This design was run with a modified .lib file in place of the original IHP SG13G2 PDK's. Gate delays, capacitances and power were changed (see the excerpt below), so these are not the results of the original IHP SG13G2. The PDK's .lef, .gds and wire RC files are unchanged.

`src/rtl/alu32_rr_sched.sv`:
```
// rtl/alu32_rr_sched.sv - round-robin scheduler sharing one 32-bit ALU between two requesters
module alu32_rr_sched #(
  parameter int unsigned EXEC_CYCLES = 1
) (
  input  logic        clk,
  input  logic        rst_n,
  input  logic        req0_valid,
  output logic        req0_ready,
  input  logic [2:0]  req0_op,
  input  logic [31:0] req0_a,
  input  logic [31:0] req0_b,
  input  logic        req0_ci,
  input  logic        req1_valid,
  output logic        req1_ready,
  input  logic [2:0]  req1_op,
  input  logic [31:0] req1_a,
  input  logic [31:0] req1_b,
  input  logic        req1_ci,
  output logic        rsp_valid,
  input  logic        rsp_ready,
  output logic        rsp_id,
  output logic [31:0] rsp_data,
  output logic        rsp_co,
  output logic [31:0] alu_in1,
  output logic [31:0] alu_in2,
  output logic        alu_ci,
  output logic [2:0]  alu_op,
  input  logic [31:0] alu_out,
  input  logic        alu_co
);

  typedef enum logic [1:0] {
    IDLE = 2'd0,
    EXEC = 2'd1,
    RESP = 2'd2
  } state_t;

  // Settling counter counts down to zero; EXEC_CYCLES=1 gives a single EXEC cycle.
  localparam logic [3:0] CNT_LOAD = 4'(EXEC_CYCLES - 1);

  state_t      state_q, state_d;
  logic        prio_q, prio_d;
  logic [3:0]  cnt_q, cnt_d;
  logic [2:0]  op_q, op_d;
  logic [31:0] a_q, a_d;
  logic [31:0] b_q, b_d;
  logic        ci_q, ci_d;
  logic        id_q, id_d;
  logic        rsp_id_q, rsp_id_d;
  logic [31:0] rsp_data_q, rsp_data_d;
  logic        rsp_co_q, rsp_co_d;

  logic        grant_id;
  logic        accept;

  // Arbitration: a lone requester wins outright, contention is settled by prio.
  always_comb begin
    grant_id = (req0_valid & req1_valid) ? prio_q : req1_valid;
    accept   = (state_q == IDLE) & (req0_valid | req1_valid);
  end

  assign req0_ready = accept & ~grant_id;
  assign req1_ready = accept & grant_id;

  // Next-state logic: latch operands on accept, count the settling window, hold the response.
  always_comb begin
    state_d    = state_q;
    prio_d     = prio_q;
    cnt_d      = cnt_q;
    op_d       = op_q;
    a_d        = a_q;
    b_d        = b_q;
    ci_d       = ci_q;
    id_d       = id_q;
    rsp_id_d   = rsp_id_q;
    rsp_data_d = rsp_data_q;
    rsp_co_d   = rsp_co_q;
    case (state_q)
      IDLE: begin
        if (accept) begin
          op_d    = grant_id ? req1_op : req0_op;
          a_d     = grant_id ? req1_a  : req0_a;
          b_d     = grant_id ? req1_b  : req0_b;
          ci_d    = grant_id ? req1_ci : req0_ci;
          id_d    = grant_id;
          prio_d  = ~grant_id;
          cnt_d   = CNT_LOAD;
          state_d = EXEC;
        end
      end
      EXEC: begin
        if (cnt_q == 4'd0) begin
          rsp_data_d = alu_out;
          rsp_co_d   = alu_co;
          rsp_id_d   = id_q;
          state_d    = RESP;
        end else begin
          cnt_d = cnt_q - 4'd1;
        end
      end
      RESP: begin
        if (rsp_ready) begin
          state_d = IDLE;
        end
      end
      default: state_d = IDLE;
    endcase
  end

  // State and datapath registers; reset discards any in-flight operation.
  always_ff @(posedge clk or negedge rst_n) begin
    if (!rst_n) begin
      state_q    <= IDLE;
      prio_q     <= 1'b0;
      cnt_q      <= 4'd0;
      op_q       <= 3'd0;
      a_q        <= 32'd0;
      b_q        <= 32'd0;
      ci_q       <= 1'b0;
      id_q       <= 1'b0;
      rsp_id_q   <= 1'b0;
      rsp_data_q <= 32'd0;
      rsp_co_q   <= 1'b0;
    end else begin
      state_q    <= state_d;
      prio_q     <= prio_d;
      cnt_q      <= cnt_d;
      op_q       <= op_d;
      a_q        <= a_d;
      b_q        <= b_d;
      ci_q       <= ci_d;
      id_q       <= id_d;
      rsp_id_q   <= rsp_id_d;
      rsp_data_q <= rsp_data_d;
      rsp_co_q   <= rsp_co_d;
    end
  end

  // Operands stay parked outside EXEC; the opcode is forced to 7 so the ALU idles at zero.
  assign alu_in1   = a_q;
  assign alu_in2   = b_q;
  assign alu_ci    = ci_q;
  assign alu_op    = (state_q == EXEC) ? op_q : 3'b111;
  assign rsp_valid = (state_q == RESP);
  assign rsp_id    = rsp_id_q;
  assign rsp_data  = rsp_data_q;
  assign rsp_co    = rsp_co_q;

endmodule

```
`config.mk`:
```
export PLATFORM = ihp-sg13g2
export DESIGN_NAME = alu32_rr_sched
export DESIGN_NICKNAME = d
export VERILOG_FILES = /design/src/rtl/alu32_rr_sched.sv
export SDC_FILE = /design/constraint.sdc
export NUM_CORES = 1
export LEC_CHECK = 0
export ABC_AREA = 1
export BUFFER_PORTS_ARGS = -buffer_cell sg13g2_buf_2
export CAP_MARGIN = 20
export CELL_PAD_IN_SITES_DETAIL_PLACEMENT = 1
export CELL_PAD_IN_SITES_GLOBAL_PLACEMENT = 2
export CORE_MARGIN = 25
export CORE_UTILIZATION = 28
export DETAILED_ROUTE_END_ITERATION = 12
export LIB_FILES = /design/modified/sg13g2_stdcell_typ_1p20V_25C.lib
export PLACE_DENSITY = 0.93
export SLEW_MARGIN = 25
export SYNTH_ARGS = -nofsm -noshare
export SYNTH_HDL_FRONTEND = slang
export SYNTH_SLANG_ARGS = --single-unit
```
`constraint.sdc`:
```
create_clock -name clk -period 1.7 [get_ports clk]
set_input_delay 0.51 -clock clk [delete_from_list [all_inputs] [get_ports clk]]
set_output_delay 0.51 -clock clk [all_outputs]
set_load 0.01 [all_outputs]
```
`ihp-sg13g2_excerpts/config.mk`:
```
# Some lines of ihp-sg13g2/config.mk
# The design's config.mk overrides what is set with ?=.
export DONT_USE_CELLS += \
sg13g2_lgcp_1 \
sg13g2_sighold \
sg13g2_slgcp_1 \
sg13g2_dfrbp_2
export CORE_MARGIN ?= 17.5
export PLACE_DENSITY ?= 0.65
export MIN_ROUTING_LAYER    ?= Metal2
export MAX_ROUTING_LAYER    ?= Metal5
```
`ihp-sg13g2_excerpts/tech.lef`:
```
# Some lines of ihp-sg13g2/lef/sg13g2_tech.lef
LAYER Metal2
  TYPE ROUTING ;
  DIRECTION VERTICAL ;
  PITCH 0.48 ;
  WIDTH 0.20 ;
END Metal2
LAYER Metal3
  TYPE ROUTING ;
  DIRECTION HORIZONTAL ;
  PITCH 0.42 ;
  WIDTH 0.20 ;
END Metal3
LAYER Metal4
  TYPE ROUTING ;
  DIRECTION VERTICAL ;
  PITCH 0.48 ;
  WIDTH 0.20 ;
END Metal4
LAYER Metal5
  TYPE ROUTING ;
  DIRECTION HORIZONTAL ;
  PITCH 0.42 ;
  WIDTH 0.20 ;
END Metal5
# Some lines of ihp-sg13g2/lef/sg13g2_stdcell.lef
SITE CoreSite
  CLASS CORE ;
  SIZE 0.48 BY 3.78 ;
END CoreSite
```
`ihp-sg13g2_excerpts/setRC.tcl`:
```
# Some lines of ihp-sg13g2/setRC.tcl
# kohm/um and pF/um, for estimates until the routed wires are extracted.
set_layer_rc -layer Metal2 -resistance 2.53519E-03 -capacitance 1.69121E-04
set_layer_rc -layer Metal3 -resistance 1.54329E-03 -capacitance 1.82832E-04
set_layer_rc -layer Metal4 -resistance 6.31424E-04 -capacitance 1.66454E-04
set_layer_rc -layer Metal5 -resistance 6.84051E-04 -capacitance 8.57431E-05
set_wire_rc -signal -resistance 2.07259E-03 -capacitance 1.73072E-04
set_wire_rc -clock -resistance 2.48603E-03 -capacitance 1.44812E-04
```
`ihp-sg13g2_excerpts/modified/cells.lib`:
```
/* modified .lib (not the original values) */
/* Excerpt of the modified library that the flow read. It holds, for a selection of cell families,
   the type with the most instances after synthesis of the first run. Some cells of the worst setup
   path after synthesis of the first run are included. Some of that path's arcs have their delay
   table, with only the index points near the path's slews and loads. Further tables are examples,
   with their first few index points only. Other cells, attributes and tables are omitted. */
/* /design/modified/sg13g2_stdcell_typ_1p20V_25C.lib (modified) */
library (sg13g2_stdcell_typ_1p20V_25C) {
  delay_model : table_lookup;
  capacitive_load_unit (1,pf);
  leakage_power_unit : "1pW";
  time_unit : "1ns";
  voltage_unit : "1V";
  nom_voltage : 1.2;
  power_lut_template (POWER_7x7ds1) {
    variable_1 : input_transition_time;
    variable_2 : total_output_net_capacitance;
  }
  lu_table_template (TIMING_DELAY_7x7ds1) {
    variable_1 : input_net_transition;
    variable_2 : total_output_net_capacitance;
  }
  power_lut_template (passive_POWER_7x1ds1) {
    variable_1 : input_transition_time;
  }
  cell (sg13g2_a21oi_1) {
    area : 9.072;
    cell_leakage_power : 190.032;
    pin (Y) {
      direction : "output";
      function : "!((A1*A2)+B1)";
      timing () {
        related_pin : "A1";
        timing_sense : negative_unate;
        timing_type : combinational;
        cell_rise (TIMING_DELAY_7x7ds1) {
          index_1 ("0.0186, 0.0966, 0.174");
          index_2 ("0.001, 0.0234, 0.039");
          values ( \
            "0.0408119, 0.155472, 0.2338", \
            "0.0632036, 0.183711, 0.262409", \
            "0.0754608, 0.207453, 0.287152" \
          );
        }
      }
      internal_power () {
        related_pin : "B1";
        rise_power (POWER_7x7ds1) {
          index_1 ("0.0186, 0.0966");
          index_2 ("0.001, 0.0234, 0.039");
          values ( \
            "0.00194021, 0.00232732, 0.00229161", \
            "0.00188878, 0.00211201, 0.00215356" \
          );
        }
      }
    }
    pin (A1) {
      direction : "input";
      capacitance : 0.00235086;
    }
    pin (A2) {
      direction : "input";
      capacitance : 0.0023786;
    }
    pin (B1) {
      direction : "input";
      capacitance : 0.00224507;
    }
  }
  cell (sg13g2_buf_2) {
    area : 9.072;
    cell_leakage_power : 279.579;
    pin (X) {
      direction : "output";
      function : "A";
    }
    pin (A) {
      direction : "input";
      capacitance : 0.00254068;
    }
  }
  cell (sg13g2_buf_4) {
    area : 14.5152;
    pin (X) {
      direction : "output";
      function : "A";
      timing () {
        related_pin : "A";
        timing_sense : positive_unate;
        timing_type : combinational;
        cell_rise (TIMING_DELAY_7x7ds1) {
          index_1 ("0.0186, 0.0966");
          index_2 ("0.001, 0.0936");
          values ( \
            "0.105585, 0.218243", \
            "0.167717, 0.282137" \
          );
        }
      }
    }
    pin (A) {
      direction : "input";
      capacitance : 0.00359109;
    }
  }
  cell (sg13g2_buf_8) {
    area : 23.5872;
    pin (X) {
      direction : "output";
      function : "A";
      timing () {
        related_pin : "A";
        timing_sense : positive_unate;
        timing_type : combinational;
        cell_rise (TIMING_DELAY_7x7ds1) {
          index_1 ("0.0186, 0.0966");
          index_2 ("0.001, 0.1872");
          values ( \
            "0.0832469, 0.191779", \
            "0.139581, 0.249866" \
          );
        }
      }
    }
    pin (A) {
      direction : "input";
      capacitance : 0.00830881;
    }
  }
  cell (sg13g2_dfrbpq_1) {
    area : 48.9888;
    cell_leakage_power : 735.143;
    pin (Q) {
      direction : "output";
      function : "IQ";
      timing () {
        related_pin : "CLK";
        timing_sense : non_unate;
        timing_type : rising_edge;
        cell_rise (TIMING_DELAY_7x7ds1) {
          index_1 ("0.0186, 0.0966");
          index_2 ("0.001, 0.0234");
          values ( \
            "0.190701, 0.270298", \
            "0.236537, 0.316836" \
          );
        }
      }
    }
    pin (CLK) {
      direction : "input";
      capacitance : 0.00310204;
      internal_power () {
        rise_power (passive_POWER_7x1ds1) {
          index_1 ("0.0186, 0.0966, 0.174");
          values ( \
            "0.0104945, 0.0101275, 0.0101526" \
          );
        }
      }
    }
    pin (D) {
      direction : "input";
      capacitance : 0.00158997;
    }
    pin (RESET_B) {
      direction : "input";
      capacitance : 0.00569706;
    }
    ff (IQ,IQN) {
      clear : "RESET_B'";
      clocked_on : "CLK";
      next_state : "D";
    }
  }
  cell (sg13g2_inv_1) {
    area : 5.4432;
    cell_leakage_power : 74.3438;
    pin (Y) {
      direction : "output";
      function : "!(A)";
      timing () {
        related_pin : "A";
        timing_sense : negative_unate;
        timing_type : combinational;
        cell_fall (TIMING_DELAY_7x7ds1) {
          index_1 ("0.0186, 0.0966, 0.174");
          index_2 ("0.001, 0.0234");
          values ( \
            "0.0218722, 0.079363", \
            "0.0436526, 0.129635", \
            "0.0554475, 0.167085" \
          );
        }
      }
      internal_power () {
        related_pin : "A";
        rise_power (POWER_7x7ds1) {
          index_1 ("0.0186, 0.0966");
          index_2 ("0.001, 0.0234, 0.039");
          values ( \
            "0.00150319, 0.001933, 0.00192709", \
            "0.00150274, 0.00169374, 0.00176963" \
          );
        }
      }
    }
    pin (A) {
      direction : "input";
      capacitance : 0.0031542;
    }
  }
  cell (sg13g2_nand2_1) {
    area : 7.2576;
    cell_leakage_power : 79.6207;
    pin (Y) {
      direction : "output";
      function : "!(A*B)";
      timing () {
        related_pin : "A";
        timing_sense : negative_unate;
        timing_type : combinational;
        cell_rise (TIMING_DELAY_7x7ds1) {
          index_1 ("0.0186, 0.0966");
          index_2 ("0.001, 0.0234");
          values ( \
            "0.0293062, 0.11205", \
            "0.0563802, 0.167072" \
          );
        }
      }
    }
    pin (A) {
      direction : "input";
      capacitance : 0.00346312;
    }
    pin (B) {
      direction : "input";
      capacitance : 0.00357374;
    }
  }
  cell (sg13g2_nor2_1) {
    area : 7.2576;
    pin (Y) {
      direction : "output";
      function : "!(A+B)";
      timing () {
        related_pin : "A";
        timing_sense : negative_unate;
        timing_type : combinational;
        cell_rise (TIMING_DELAY_7x7ds1) {
          index_1 ("0.0186, 0.0966, 0.174");
          index_2 ("0.001, 0.0234, 0.039");
          values ( \
            "0.04027, 0.166, 0.252188", \
            "0.0629862, 0.195878, 0.282356", \
            "0.0753293, 0.221948, 0.309529" \
          );
        }
      }
    }
    pin (A) {
      direction : "input";
      capacitance : 0.0035576;
    }
    pin (B) {
      direction : "input";
      capacitance : 0.0034153;
    }
  }
  cell (sg13g2_nor2_2) {
    area : 10.8864;
    pin (Y) {
      direction : "output";
      function : "!(A+B)";
      timing () {
        related_pin : "A";
        timing_sense : negative_unate;
        timing_type : combinational;
        cell_fall (TIMING_DELAY_7x7ds1) {
          index_1 ("0.0186, 0.0966, 0.174");
          index_2 ("0.001, 0.0234");
          values ( \
            "0.022699, 0.0487842", \
            "0.0469343, 0.0882874", \
            "0.0605653, 0.114996" \
          );
        }
      }
    }
    pin (A) {
      direction : "input";
      capacitance : 0.00678988;
    }
    pin (B) {
      direction : "input";
      capacitance : 0.00655705;
    }
  }
  cell (sg13g2_nor2b_1) {
    area : 9.072;
    cell_leakage_power : 168.033;
    pin (Y) {
      direction : "output";
      function : "!(A+!B_N)";
    }
    pin (A) {
      direction : "input";
      capacitance : 0.00342047;
    }
    pin (B_N) {
      direction : "input";
      capacitance : 0.00265114;
    }
  }
  cell (sg13g2_o21ai_1) {
    area : 9.072;
    cell_leakage_power : 177.296;
    pin (Y) {
      direction : "output";
      function : "!((A1+A2)*B1)";
      timing () {
        related_pin : "A1";
        timing_sense : negative_unate;
        timing_type : combinational;
        cell_rise (TIMING_DELAY_7x7ds1) {
          index_1 ("0.0186, 0.0966, 0.174");
          index_2 ("0.001, 0.0234, 0.039");
          values ( \
            "0.0835519, 0.279534, 0.41373", \
            "0.119185, 0.32004, 0.45459", \
            "0.142355, 0.354706, 0.489749" \
          );
        }
      }
    }
    pin (A1) {
      direction : "input";
      capacitance : 0.00286582;
    }
    pin (A2) {
      direction : "input";
      capacitance : 0.00283951;
    }
    pin (B1) {
      direction : "input";
      capacitance : 0.00272819;
    }
  }
}
```
Results with the modified .lib:
==> Use of the excerpt's cells after synthesis of the first run <==
{ "synth_cells_by_type": {"columns": ["cell", "count", "area_um2"], "rows": [
  ["inv_1", 120, 653.2],
  ["a21oi_1", 112, 1016.1],
  ["dfrbpq_1", 110, 5388.8],
  ["nor2b_1", 69, 626.0],
  ["o21ai_1", 68, 616.9],
  ["nor2_1", 47, 341.1],
  ["buf_2", 22, 199.6],
  ["buf_8", 8, 188.7],
  ["nor2_2", 2, 21.8],
  ["nand2_1", 2, 14.5],
  ["buf_4", 1, 14.5],
  ["other types (7)", 10, 147.0],
  ["all cells", 571, 9228.0]
]} }

==> Worst setup path after synthesis of the first run, arc by arc <==
OpenSTA, ideal clock, no wires.
{ "synth_path_start": {"path_kind": "input -> output", "input_arrival_ns": 0.5100} }
{ "synth_arcs": {"columns": ["cell", "arc", "edges", "in_slew_ns", "fanout", "output_load_pF", "arc_delay_ns"], "rows": [
  ["nor2_1", "A -> Y", "fall -> rise", 0.0000, 1, 0.0067, 0.0666],
  ["nor2_2", "A -> Y", "rise -> fall", 0.0687, 2, 0.0116, 0.0552],
  ["nand2_1", "A -> Y", "fall -> rise", 0.0370, 1, 0.0037, 0.0466],
  ["buf_4", "A -> X", "rise -> rise", 0.0411, 6, 0.0214, 0.1484],
  ["buf_8", "A -> X", "rise -> rise", 0.0585, 10, 0.0356, 0.1324],
  ["inv_1", "A -> Y", "rise -> fall", 0.0489, 2, 0.0122, 0.0646]
]} }
{ "synth_path_end": {"t_arrival_ns": 1.0239, "t_required_ns": 1.1900, "setup_slack_ns": 0.1661} }

Results with the modified .lib:
==> results.txt, run 1 <==
Run status - complete, but fails checks
Failing checks - max-fanout violations, negative setup slack
Largest net degree at the start of global routing - 17
Worst-path clk slew - 0.05 ns
Clock skew - 0.006413 ns
Final setup fails - 3
Leakage power - 1471 nW
Reg2Reg Depth - 10
Hold Vio Cnt, Final - 0
Root Buffer Master - buf_8
Crit start category - flop
Detailed Routing Iterations Pass 1 - 4
Hpwl dp - 25,060 µm
Tmin final - 1.726 ns
Worst Hold Path EP - rsp_data[11]
Placed cell area - 0.01233 mm²
Post-Layout Cell Count - 928
Setup crit end kind - primary output
Pwr dens - 815.6 mW/mm²
Synth cell types - 18
Final net count - 1,102
CTS tree - done
CTS sink cnt - 110
Synth Instances - 571
Pins over their fanout limit - 1
Die Span Y - 231.5 µm
Syn nets - 745
H-tree level count - 4
Die area - 0.05361 mm²
Unrepaired setup endpoints after global routing - yes
Initial antenna violation count - 0
Setup CP Type - reg2out
Sequential fraction of the synthesis area - 0.5840
Via count - 4,759
Worst Tran Pin Value - 0.2896 ns
Clk Latency, worst-skew pair - 0.47 ns
DR DRC count - 0
Rows - 47
Max Slew Vio Count - 0
Tap Cells - 0
Netlist Area Pre-Place - 0.009228 mm²
Number of routed nets with antenna violations - 0
Combinational group share of total power - 0.345
Routed WL - 29,700 µm
Top-area cell type share of the netlist area - 0.5840
Syn-to-layout area delta - 44.02%
Per-cell routed wire length - 32.01 µm
Reg-to-reg critical path endpoint - rsp_data[14]
Sequential share of power - 0.490
Top FF cell, synth - dfrbpq_1
Switching Share - 0.3037
Antenna cells - 0
Util after Layout - 0.4134
Top post-synthesis cells by count - inv_1 (120), a21oi_1 (112), dfrbpq_1 (110), nor2b_1 (69), o21ai_1 (68)
Vias in the first global route - 5,398
Power, Total - 0.01084 W
Hold wc startpoint - alu_out[11]
I/O Pins - 279
Grt ovf - 0
Synth area leader - dfrbpq_1
Crit path DAT - 1.22 ns
R2r startpoint - state_q[1]
Core Area - 0.03215 mm²
Die width - 231.5 µm
Cell with the most instances after synthesis - inv_1
Final GP Congestion - 0.6012
F_max - 579.4 MHz
GRT Total Usage - 0.07164
Hold depth - 3
R2R setup slack - 0.11 ns
P_int - 0.007547 W
Setup TNS - -0.06007 ns
Port bufs - 278
Yosys Warn Count - 1
Fin area - 0.01329 mm²
Synth Register Bits - 110
Max Cap Viol - 0
Total CTS buffers - 17
Rel. slew slack - 0.8845
Maximum clock path buffer count - 2
Psw - 0.003292 W
Post-synthesis average cell area - 16.16 µm²
Clock network fraction of total power - 0.165
Area contributors post-synth - dfrbpq_1 (58%), a21oi_1 (11%), inv_1 (7.1%), nor2b_1 (6.8%), o21ai_1 (6.7%)
Effective utilization at floorplan - 0.2870
Final worst setup slack - -0.02600 ns
Initial DRC count - 154
Worst VDD drop - 9.229 mV
Dpl cells - 899
Final Cycle Share - 1.015
Worst Path Required - 1.19 ns
Max Fanout on Critical Path - 4
Hold Crit Class - in2reg
First-pass GRT wire length - 42,360 µm
Fraction of layout cells with a size suffix above 1 - 0.3933
Vias per Instance - 5.128
==> final cells by class <==
class                   count  area, µm²
fillers                  2318      18860
clock inverters             2      10.89
clock buffers              17      749.3
inverters                 122      684.0
multi-input cells         307       2743
repair buffers            370       3710
flip-flops and latches    110       5392
==> metrics by stage <==
step                      hold WS (ns)  setup slack (ns)
after floorplan                 0.3079            0.1661
final                           0.2342          -0.02600
after global routing            0.1890           -0.1208
after global placement          0.3206          -0.08485
after detailed placement        0.3236           -0.1635
after CTS                       0.2029          -0.04634
==> state kept, by name, summed over array words and instances (netlist names), 2 cells and up <==
register,count
rsp_data,32
state_q,2
alu_in1,32
cnt_q,4
op_q,3
alu_in2,32
==> timing repair <==
item                                    4_1_cts  5_1_grt
endpoints found under the setup margin        5       27
gates resized for setup                      19        9
pin swaps                                     3        5
hold buffers                                  0        0
setup buffers                                 6        5
==> how the worst max path moves through the flow <==
stage | from | to | slack, ns | cells past startpoint
global placement | req1_valid | alu_in1[31] | -0.08 | 9
CTS | state_q[1] | alu_op[1] | -0.05 | 6
floorplan | req0_valid | req0_ready | 0.17 | 6
detailed placement | req1_valid | alu_in1[29] | -0.16 | 9
global route | state_q[1] | alu_op[1] | -0.12 | 6
finish | state_q[1] | alu_op[1] | -0.03 | 6
==> worst max-delay path: stages (launching register included) <==
cell      delay (ns)
dfrbpq_2        0.25
inv_4           0.04
nand2_2         0.09
buf_8           0.16
nor2_2          0.06
inv_2           0.04
buf_8           0.11
==> cell families after synthesis <==
family                 count (synthesis)  synth area share
AO/OA/AOI/OAI                        181            0.1783
buffers and inverters                154            0.1213
flip-flops                           110            0.5840
AND/OR/NAND/NOR                      126            0.1164
==> cells in the final DEF, fill, tap and decap left out <==
master	synthesis	routed
buf_8	8	19
nor2_1	47	43
buf_1	0	42
buf_2	22	296
buf_4	1	11
nor2_2	2	6
inv_4	1	2
a21oi_1	112	111
dfrbpq_2	0	2
nand2_2	1	2
buf_16	1	19
nor2b_1	69	69
inv_1	120	117
o21ai_1	68	68
nor3_2	2	2
inv_2	1	5
a21oi_2	0	1
nand2_1	2	1
nor3_1	3	3
a21o_1	1	1
dfrbpq_1	110	108
==> metal layers <==
metal   share of wire  global-route usage  vias up  routed length [µm]
Metal2           0.49              0.1567     2164               14630
Metal5              0                   0        -                   0
Metal1              -                   -     2583                   -
Metal3           0.51              0.1318       12               15050
Metal4        0.00067                   0        0                  20
==> power groups by stage <==
stage	sequential [W]	clock, W	combinational, W
floorplan	0.00552	0	0.00167
global placement	0.00532	0	0.00349
detailed placement	0.00536	0	0.00360
CTS	0.00533	0.00184	0.00374
global route	0.00541	0.00193	0.00417
finish	0.00532	0.00179	0.00374
No activity file was read; power rests on OpenSTA's default activity.
==> inputs of run 2 (changes only) <==
Settings changed: CORE_UTILIZATION 28 to 31, GPL_TIMING_DRIVEN set to 0, PLACE_DENSITY 0.93 to 0.95.
Clock period 1.7 ns to 1.99 ns, I/O delays scaled along.
Results with the modified .lib:
==> results.txt, run 2 (synthesis results as in run 1) <==
Run status - complete, but fails checks
Failing checks - max-fanout violations, negative setup slack
H-tree level count - 4 (unchanged)
Fin area - 0.01301 mm² (-2.1%)
Worst Tran Pin Value - 0.4168 ns (+0.1272 ns)
Routed WL - 30,410 µm (+2.4%)
Worst path bufs/invs - 5 (+1)
Crit-path cells - nor2_2 > inv_2 > nor2_2 > nand2_2 > buf_8 > buf_16 > inv_2 > buf_8
Leakage power - 1266 nW (-14%)
Syn-to-layout area delta - 40.96%
Effective utilization at floorplan - 0.3157 (+0.02867)
Final worst setup slack - -0.02053 ns (+0.005473 ns)
Crit start category - flop
Setup crit end kind - primary output
R2r startpoint - state_q[0]
Commonest non-fill, non-tap cell in the layout - buf_2
Die area - 0.04952 mm² (-7.6%)
Number of routed nets with antenna violations - 0 (unchanged)
Grt ovf - 0 (unchanged)
Detailed Routing Iterations Pass 1 - 4 (unchanged)
Fraction of layout cells with a size suffix above 1 - 0.3800 (-0.01330)
Final setup fails - 1 (-2)
Pins over their fanout limit - 1 (unchanged)
Die width - 222.5 µm (-3.9%)
Initial antenna violation count - 0 (unchanged)
Pre-CTS setup slack - -0.7871 ns (-0.6236 ns)
CP max-delay cell - dfrbpq_2
Hold Vio Cnt, Final - 0 (unchanged)
Maximum clock path buffer count - 2 (unchanged)
Sequential share of power - 0.496 (+0.006)
F_max - 497.4 MHz
Max Slew Vio Count - 0 (unchanged)
Tap Cells - 0 (unchanged)
Max Fanout on Critical Path - 4 (unchanged)
Util after Layout - 0.4450 (+0.03160)
WL Metal3 - 15,350 µm (+2.0%)
Setup CP Type - reg2out
Tmin final - 2.011 ns
Layout filler cell count - 2,106 (-9.1%)
Worst Path Required - 1.39 ns (+0.20 ns)
Final net count - 1,095 (-0.64%)
Reg2Reg Depth - 11 (+1)
P_int - 0.006331 W (-16%)
Worst setup path start - state_q[0]
Via count - 4,753 (-0.13%)
Largest net degree at the start of global routing - 17 (unchanged)
Total CTS buffers - 17 (unchanged)
Reg-to-reg critical path endpoint - alu_in2[14]
Reg area - 0.005392 mm² (unchanged)
Rows - 45 (-4.3%)
R2R setup slack - 0.14 ns (+0.03 ns)
Worst-path clk slew - 0.05 ns (about the same)
Clk Latency, worst-skew pair - 0.47 ns (about the same)
Worst VDD drop - 7.606 mV (-18%)
Hpwl dp - 25,420 µm (+1.5%)
Setup crit end - req0_ready
Antenna cells - 0 (unchanged)
Unrepaired setup endpoints after global routing - yes
Pwr dens - 702.7 mW/mm² (-14%)
Vias in the first global route - 5,274 (-2.3%)
Post-Layout Cell Count - 921 (-0.75%)
Final GP Congestion - 0.6023 (+0.18%)
Crit path DAT - 1.41 ns (+0.19 ns)
Core Area - 0.02923 mm² (-9.1%)
First-pass GRT wire length - 42,960 µm (+1.4%)
Dpl cells - 897 (-0.22%)
Clock network fraction of total power - 0.168 (+0.003)
Vias per Instance - 5.161 (+0.63%)
CTS tree - done
Metal2 WL - 14,910 µm (+1.9%)
Per-cell routed wire length - 33.02 µm (+3.2%)
Max Cap Viol - 0 (unchanged)
DR DRC count - 0 (unchanged)
Hold Crit Class - in2reg
Most frequent cells in the layout - buf_2 (307), inv_1 (121), a21oi_1 (112), dfrbpq_1 (108), nor2b_1 (69)
Port bufs - 278 (unchanged)
DR WL Metal4 - 93 µm (+370%)
Die Span Y - 222.5 µm (-3.9%)
Psw - 0.002807 W (-15%)
Multi-input gate area - 0.002727 mm² (-0.60%)
Final Cycle Share - 1.010
Initial DRC count - 203 (+32%)
Switching Share - 0.3071 (+0.003466)
Placed cell area - 0.01210 mm² (-1.8%)
CTS sink cnt - 110 (unchanged)
Delay-heaviest family, CP - buffers and inverters
Combinational group share of total power - 0.337 (-0.008)
Crit. path cell count - 8 (+2)
Rel. slew slack - 0.8338 (-0.05074)
I/O Pins - 279 (unchanged)
GRT Total Usage - 0.08096 (+0.009319)
Root Buffer Master - buf_8
Clock skew - 0.005959 ns (-0.0004544 ns)
Slowest Stage Delay on Critical Path - 0.25 ns (about the same)
run 2: worst min-delay path by stage:
| stage | startpoint | end | slack (ns) | depth (start not counted) |
|---|---|---|---|---|
| final | alu_out[28] | rsp_data[28] | 0.32 | 3 |
| after global routing | alu_out[26] | rsp_data[26] | 0.29 | 3 |
| after CTS | alu_out[26] | rsp_data[26] | 0.29 | 3 |
| after floorplan | id_q | rsp_id | 0.31 | 2 |
| after global placement | id_q | rsp_id | 0.32 | 2 |
| after detailed placement | id_q | rsp_id | 0.33 | 2 |
run 2: what timing repair did:
item	4_1_cts	5_1_grt
gates cloned	0	0
resized for setup	20	7
endpoints found under the setup margin	23	42
hold buffers	0	0
pin swaps	1	0
setup buffers	5	2
run 2: layer usage:
layer / part of all wire / track usage / vias up
Metal5: 0.0019 / 0 / -
Metal4: 0.0031 / 0 / 2
Metal3: 0.50 / 0.1465 / 26
Metal2: 0.49 / 0.1802 / 2152
Metal1: - / - / 2573
run 2: cell type report:
cell class	count	share of cell area
sequential	110	0.4146
clock inverter	2	0.0008369
clock buffer	17	0.05761
multi-input combinational	307	0.2097
timing repair buffer	333	0.2318
inverter	122	0.05175
buffer	30	0.03376
run 2: metrics by stage:
stage | hold WS (ns) | TNS [ns] | total power (W)
2_1_floorplan | 0.3079 | 0 | 0.006140
3_3_place_gp | 0.3240 | -142.97 | 0.007417
3_5_place_dp | 0.3282 | -31.87 | 0.007610
4_1_cts | 0.2925 | -0.06151 | 0.009220
5_1_grt | 0.2862 | -0.1312 | 0.009716
6_report | 0.3216 | -0.02053 | 0.009140
run 2: power groups by stage:
| stage | logic, W | registers (W) | clock network (W) |
|---|---|---|---|
| detailed placement | 0.00305 | 0.00456 | 0 |
| finish | 0.00308 | 0.00453 | 0.00153 |
| CTS | 0.00312 | 0.00453 | 0.00157 |
| floorplan | 0.00143 | 0.00471 | 0 |
| global placement | 0.00286 | 0.00455 | 0 |
| global route | 0.00346 | 0.00461 | 0.00165 |
run 2: worst register-to-register path, delay by kind of cell, from the launching register on:
family          cells  stage delay, ns
simple gates        3            0.23
compound gates      2            0.15
buf+inv             6            1.07
flops               1            0.25
==> inputs of run 3 (changes only) <==
Settings changed: SKIP_LAST_GASP set to 1.
Results with the modified .lib:
==> results.txt, run 3 (synthesis results as in run 1) <==
Setup CP Type - reg2out
Pwr dens - 702.3 mW/mm² (about the same)
Detailed Routing Iterations Pass 1 - 4 (unchanged)
Initial antenna violation count - 0 (unchanged)
Rel. slew slack - 0.8309 (-0.002844)
Vias per Instance - 5.149 (-0.23%)
Port bufs - 278 (unchanged)
Die area - 0.04952 mm² (unchanged)
CP max-delay cell - dfrbpq_2
Reg area - 0.005392 mm² (unchanged)
F_max - 497.9 MHz (about the same)
GRT Total Usage - 0.08096 (unchanged)
Delay-heaviest family, CP - buffers and inverters
Hold Vio Cnt, Final - 0 (unchanged)
Total CTS buffers - 17 (unchanged)
Metal2 WL - 14,880 µm (-0.25%)
Worst setup path start - state_q[0]
Crit start category - flop
H-tree level count - 4 (unchanged)
Worst VDD drop - 7.600 mV (about the same)
Hold Crit Class - in2reg
Final GP Congestion - 0.6023 (unchanged)
Maximum clock path buffer count - 2 (unchanged)
WL Metal3 - 15,360 µm (+0.10%)
Per-cell routed wire length - 33.02 µm (about the same)
Commonest non-fill, non-tap cell in the layout - buf_2
Unrepaired setup endpoints after global routing - yes
WHS - 0.3239 ns (+0.002292 ns)
Hold wc startpoint - alu_out[28]
Final Cycle Share - 1.009 (about the same)
Number of routed nets with antenna violations - 0 (unchanged)
Hpwl dp - 25,420 µm (unchanged)
First-pass GRT wire length - 42,960 µm (unchanged)
Vias in the first global route - 5,274 (unchanged)
Slowest Stage Delay on Critical Path - 0.25 ns (about the same)
Failing checks - max-fanout violations, negative setup slack
R2r startpoint - state_q[0]
Most frequent cells in the layout - buf_2 (307), inv_1 (121), a21oi_1 (112), dfrbpq_1 (108), nor2b_1 (69)
Worst-path clk slew - 0.05 ns (about the same)
CTS tree - done
Pins over their fanout limit - 1 (unchanged)
Crit path DAT - 1.41 ns (about the same)
Final setup fails - 1 (unchanged)
Syn-to-layout area delta - 40.96% (unchanged)
Max Cap Viol - 0 (unchanged)
I/O Pins - 279 (unchanged)
Rows - 45 (unchanged)
Routed WL - 30,420 µm (about the same)
DR WL Metal4 - 120 µm (+29%)
Effective utilization at floorplan - 0.3157 (unchanged)
Die Span Y - 222.5 µm (unchanged)
Grt ovf - 0 (unchanged)
Antenna cells - 0 (unchanged)
Clock skew - 0.006285 ns (+0.0003260 ns)
Multi-input gate area - 0.002727 mm² (unchanged)
DR DRC count - 0 (unchanged)
Worst path bufs/invs - 5 (unchanged)
Clk Latency, worst-skew pair - 0.47 ns (about the same)
Leakage power - 1266 nW (unchanged)
Core Area - 0.02923 mm² (unchanged)
Largest net degree at the start of global routing - 17 (unchanged)
Max Fanout on Critical Path - 4 (unchanged)
Final net count - 1,095 (unchanged)
Die width - 222.5 µm (unchanged)
CTS sink cnt - 110 (unchanged)
Crit-path cells - nor2_2 > inv_2 > nor2_2 > nand2_2 > buf_8 > buf_16 > inv_2 > buf_8
Tap Cells - 0 (unchanged)
Layout filler cell count - 2,106 (unchanged)
Cts hold-fix bufs - 0 (unchanged)
Initial DRC count - 187 (-7.9%)
Max Slew Vio Count - 0 (unchanged)
Setup crit end kind - primary output
Via count - 4,742 (-0.23%)
Root Buffer Master - buf_8
Run status - complete, but fails checks
Worst Tran Pin Value - 0.4239 ns (+0.007131 ns)
Setup TNS - -0.01857 ns (+0.001961 ns)
Worst Path Required - 1.39 ns (about the same)
Fraction of layout cells with a size suffix above 1 - 0.3800 (unchanged)
Tmin final - 2.009 ns (-0.001961 ns)
Final worst setup slack - -0.01857 ns (+0.001961 ns)
Pre-CTS setup slack - -0.7871 ns (unchanged)
## run 3: cell counts in the layout (fill, tap and decap cells not counted)
No cell type changed its count.
## run 3: through the flow
| step | cells | cell area (µm²) | util | total power (W) |
|---|---|---|---|---|
| final | 921 | 13010 | 0.4450 | 0.009136 |
| after global routing | 921 | 13010 | 0.4450 | 0.009716 |
| after CTS | 919 | 12980 | 0.4439 | 0.009220 |
| after detailed placement | 897 | 12100 | 0.4139 | 0.007610 |
| after global placement | 849 | 11750 | 0.4020 | 0.007417 |
| after floorplan | 571 | 9228 | - | 0.006140 |
## run 3: report_power, final
group / internal (W) / switching [W]
Sequential: 0.00420 / 0.000331
Combinational: 0.00127 / 0.00180
Clock: 0.000861 / 0.000670
## run 3: final timing paths
path | to | slack, ns | cells after the start
min in group asynchronous | rsp_data[28] | 0.67 | 2
setup reg to reg | alu_in2[14] | 0.13 | 11
setup / recovery | req0_ready | -0.02 | 8
hold reg to reg | rsp_id | 0.34 | 2
max in group asynchronous | alu_in1[24] | 0.28 | 5
hold / removal | rsp_data[28] | 0.32 | 3
## run 3: repair_timing
item | 4_1_cts | 5_1_grt
endpoints found under the setup margin | 23 | 42
endpoints found under the hold margin | 0 | 0
setup buffers | 5 | 2
resized for setup | 20 | 7
pin swaps | 1 | 0
## run 3: final cells by class
class,instances,share of cell area
Buffer,30,0.03376
Clock buffer,17,0.05761
Clock inverter,2,0.0008369
Inverter,122,0.05175
Multi-Input combinational cell,307,0.2097
Sequential cell,110,0.4146
Timing Repair Buffer,333,0.2318
## run 3: tightest hold or removal path: cells and delay by family
kind            cells  cell delay (ns)
buf+inv             2             0.11
compound gates      1             0.04
## run 3: layer usage
metal / share of wire / vias up / track usage
Metal2: 0.49 / 2139 / 0.1802
Metal5: 0.0019 / - / 0
Metal1: - / 2572 / -
Metal4: 0.0039 / 2 / 0
Metal3: 0.51 / 29 / 0.1465
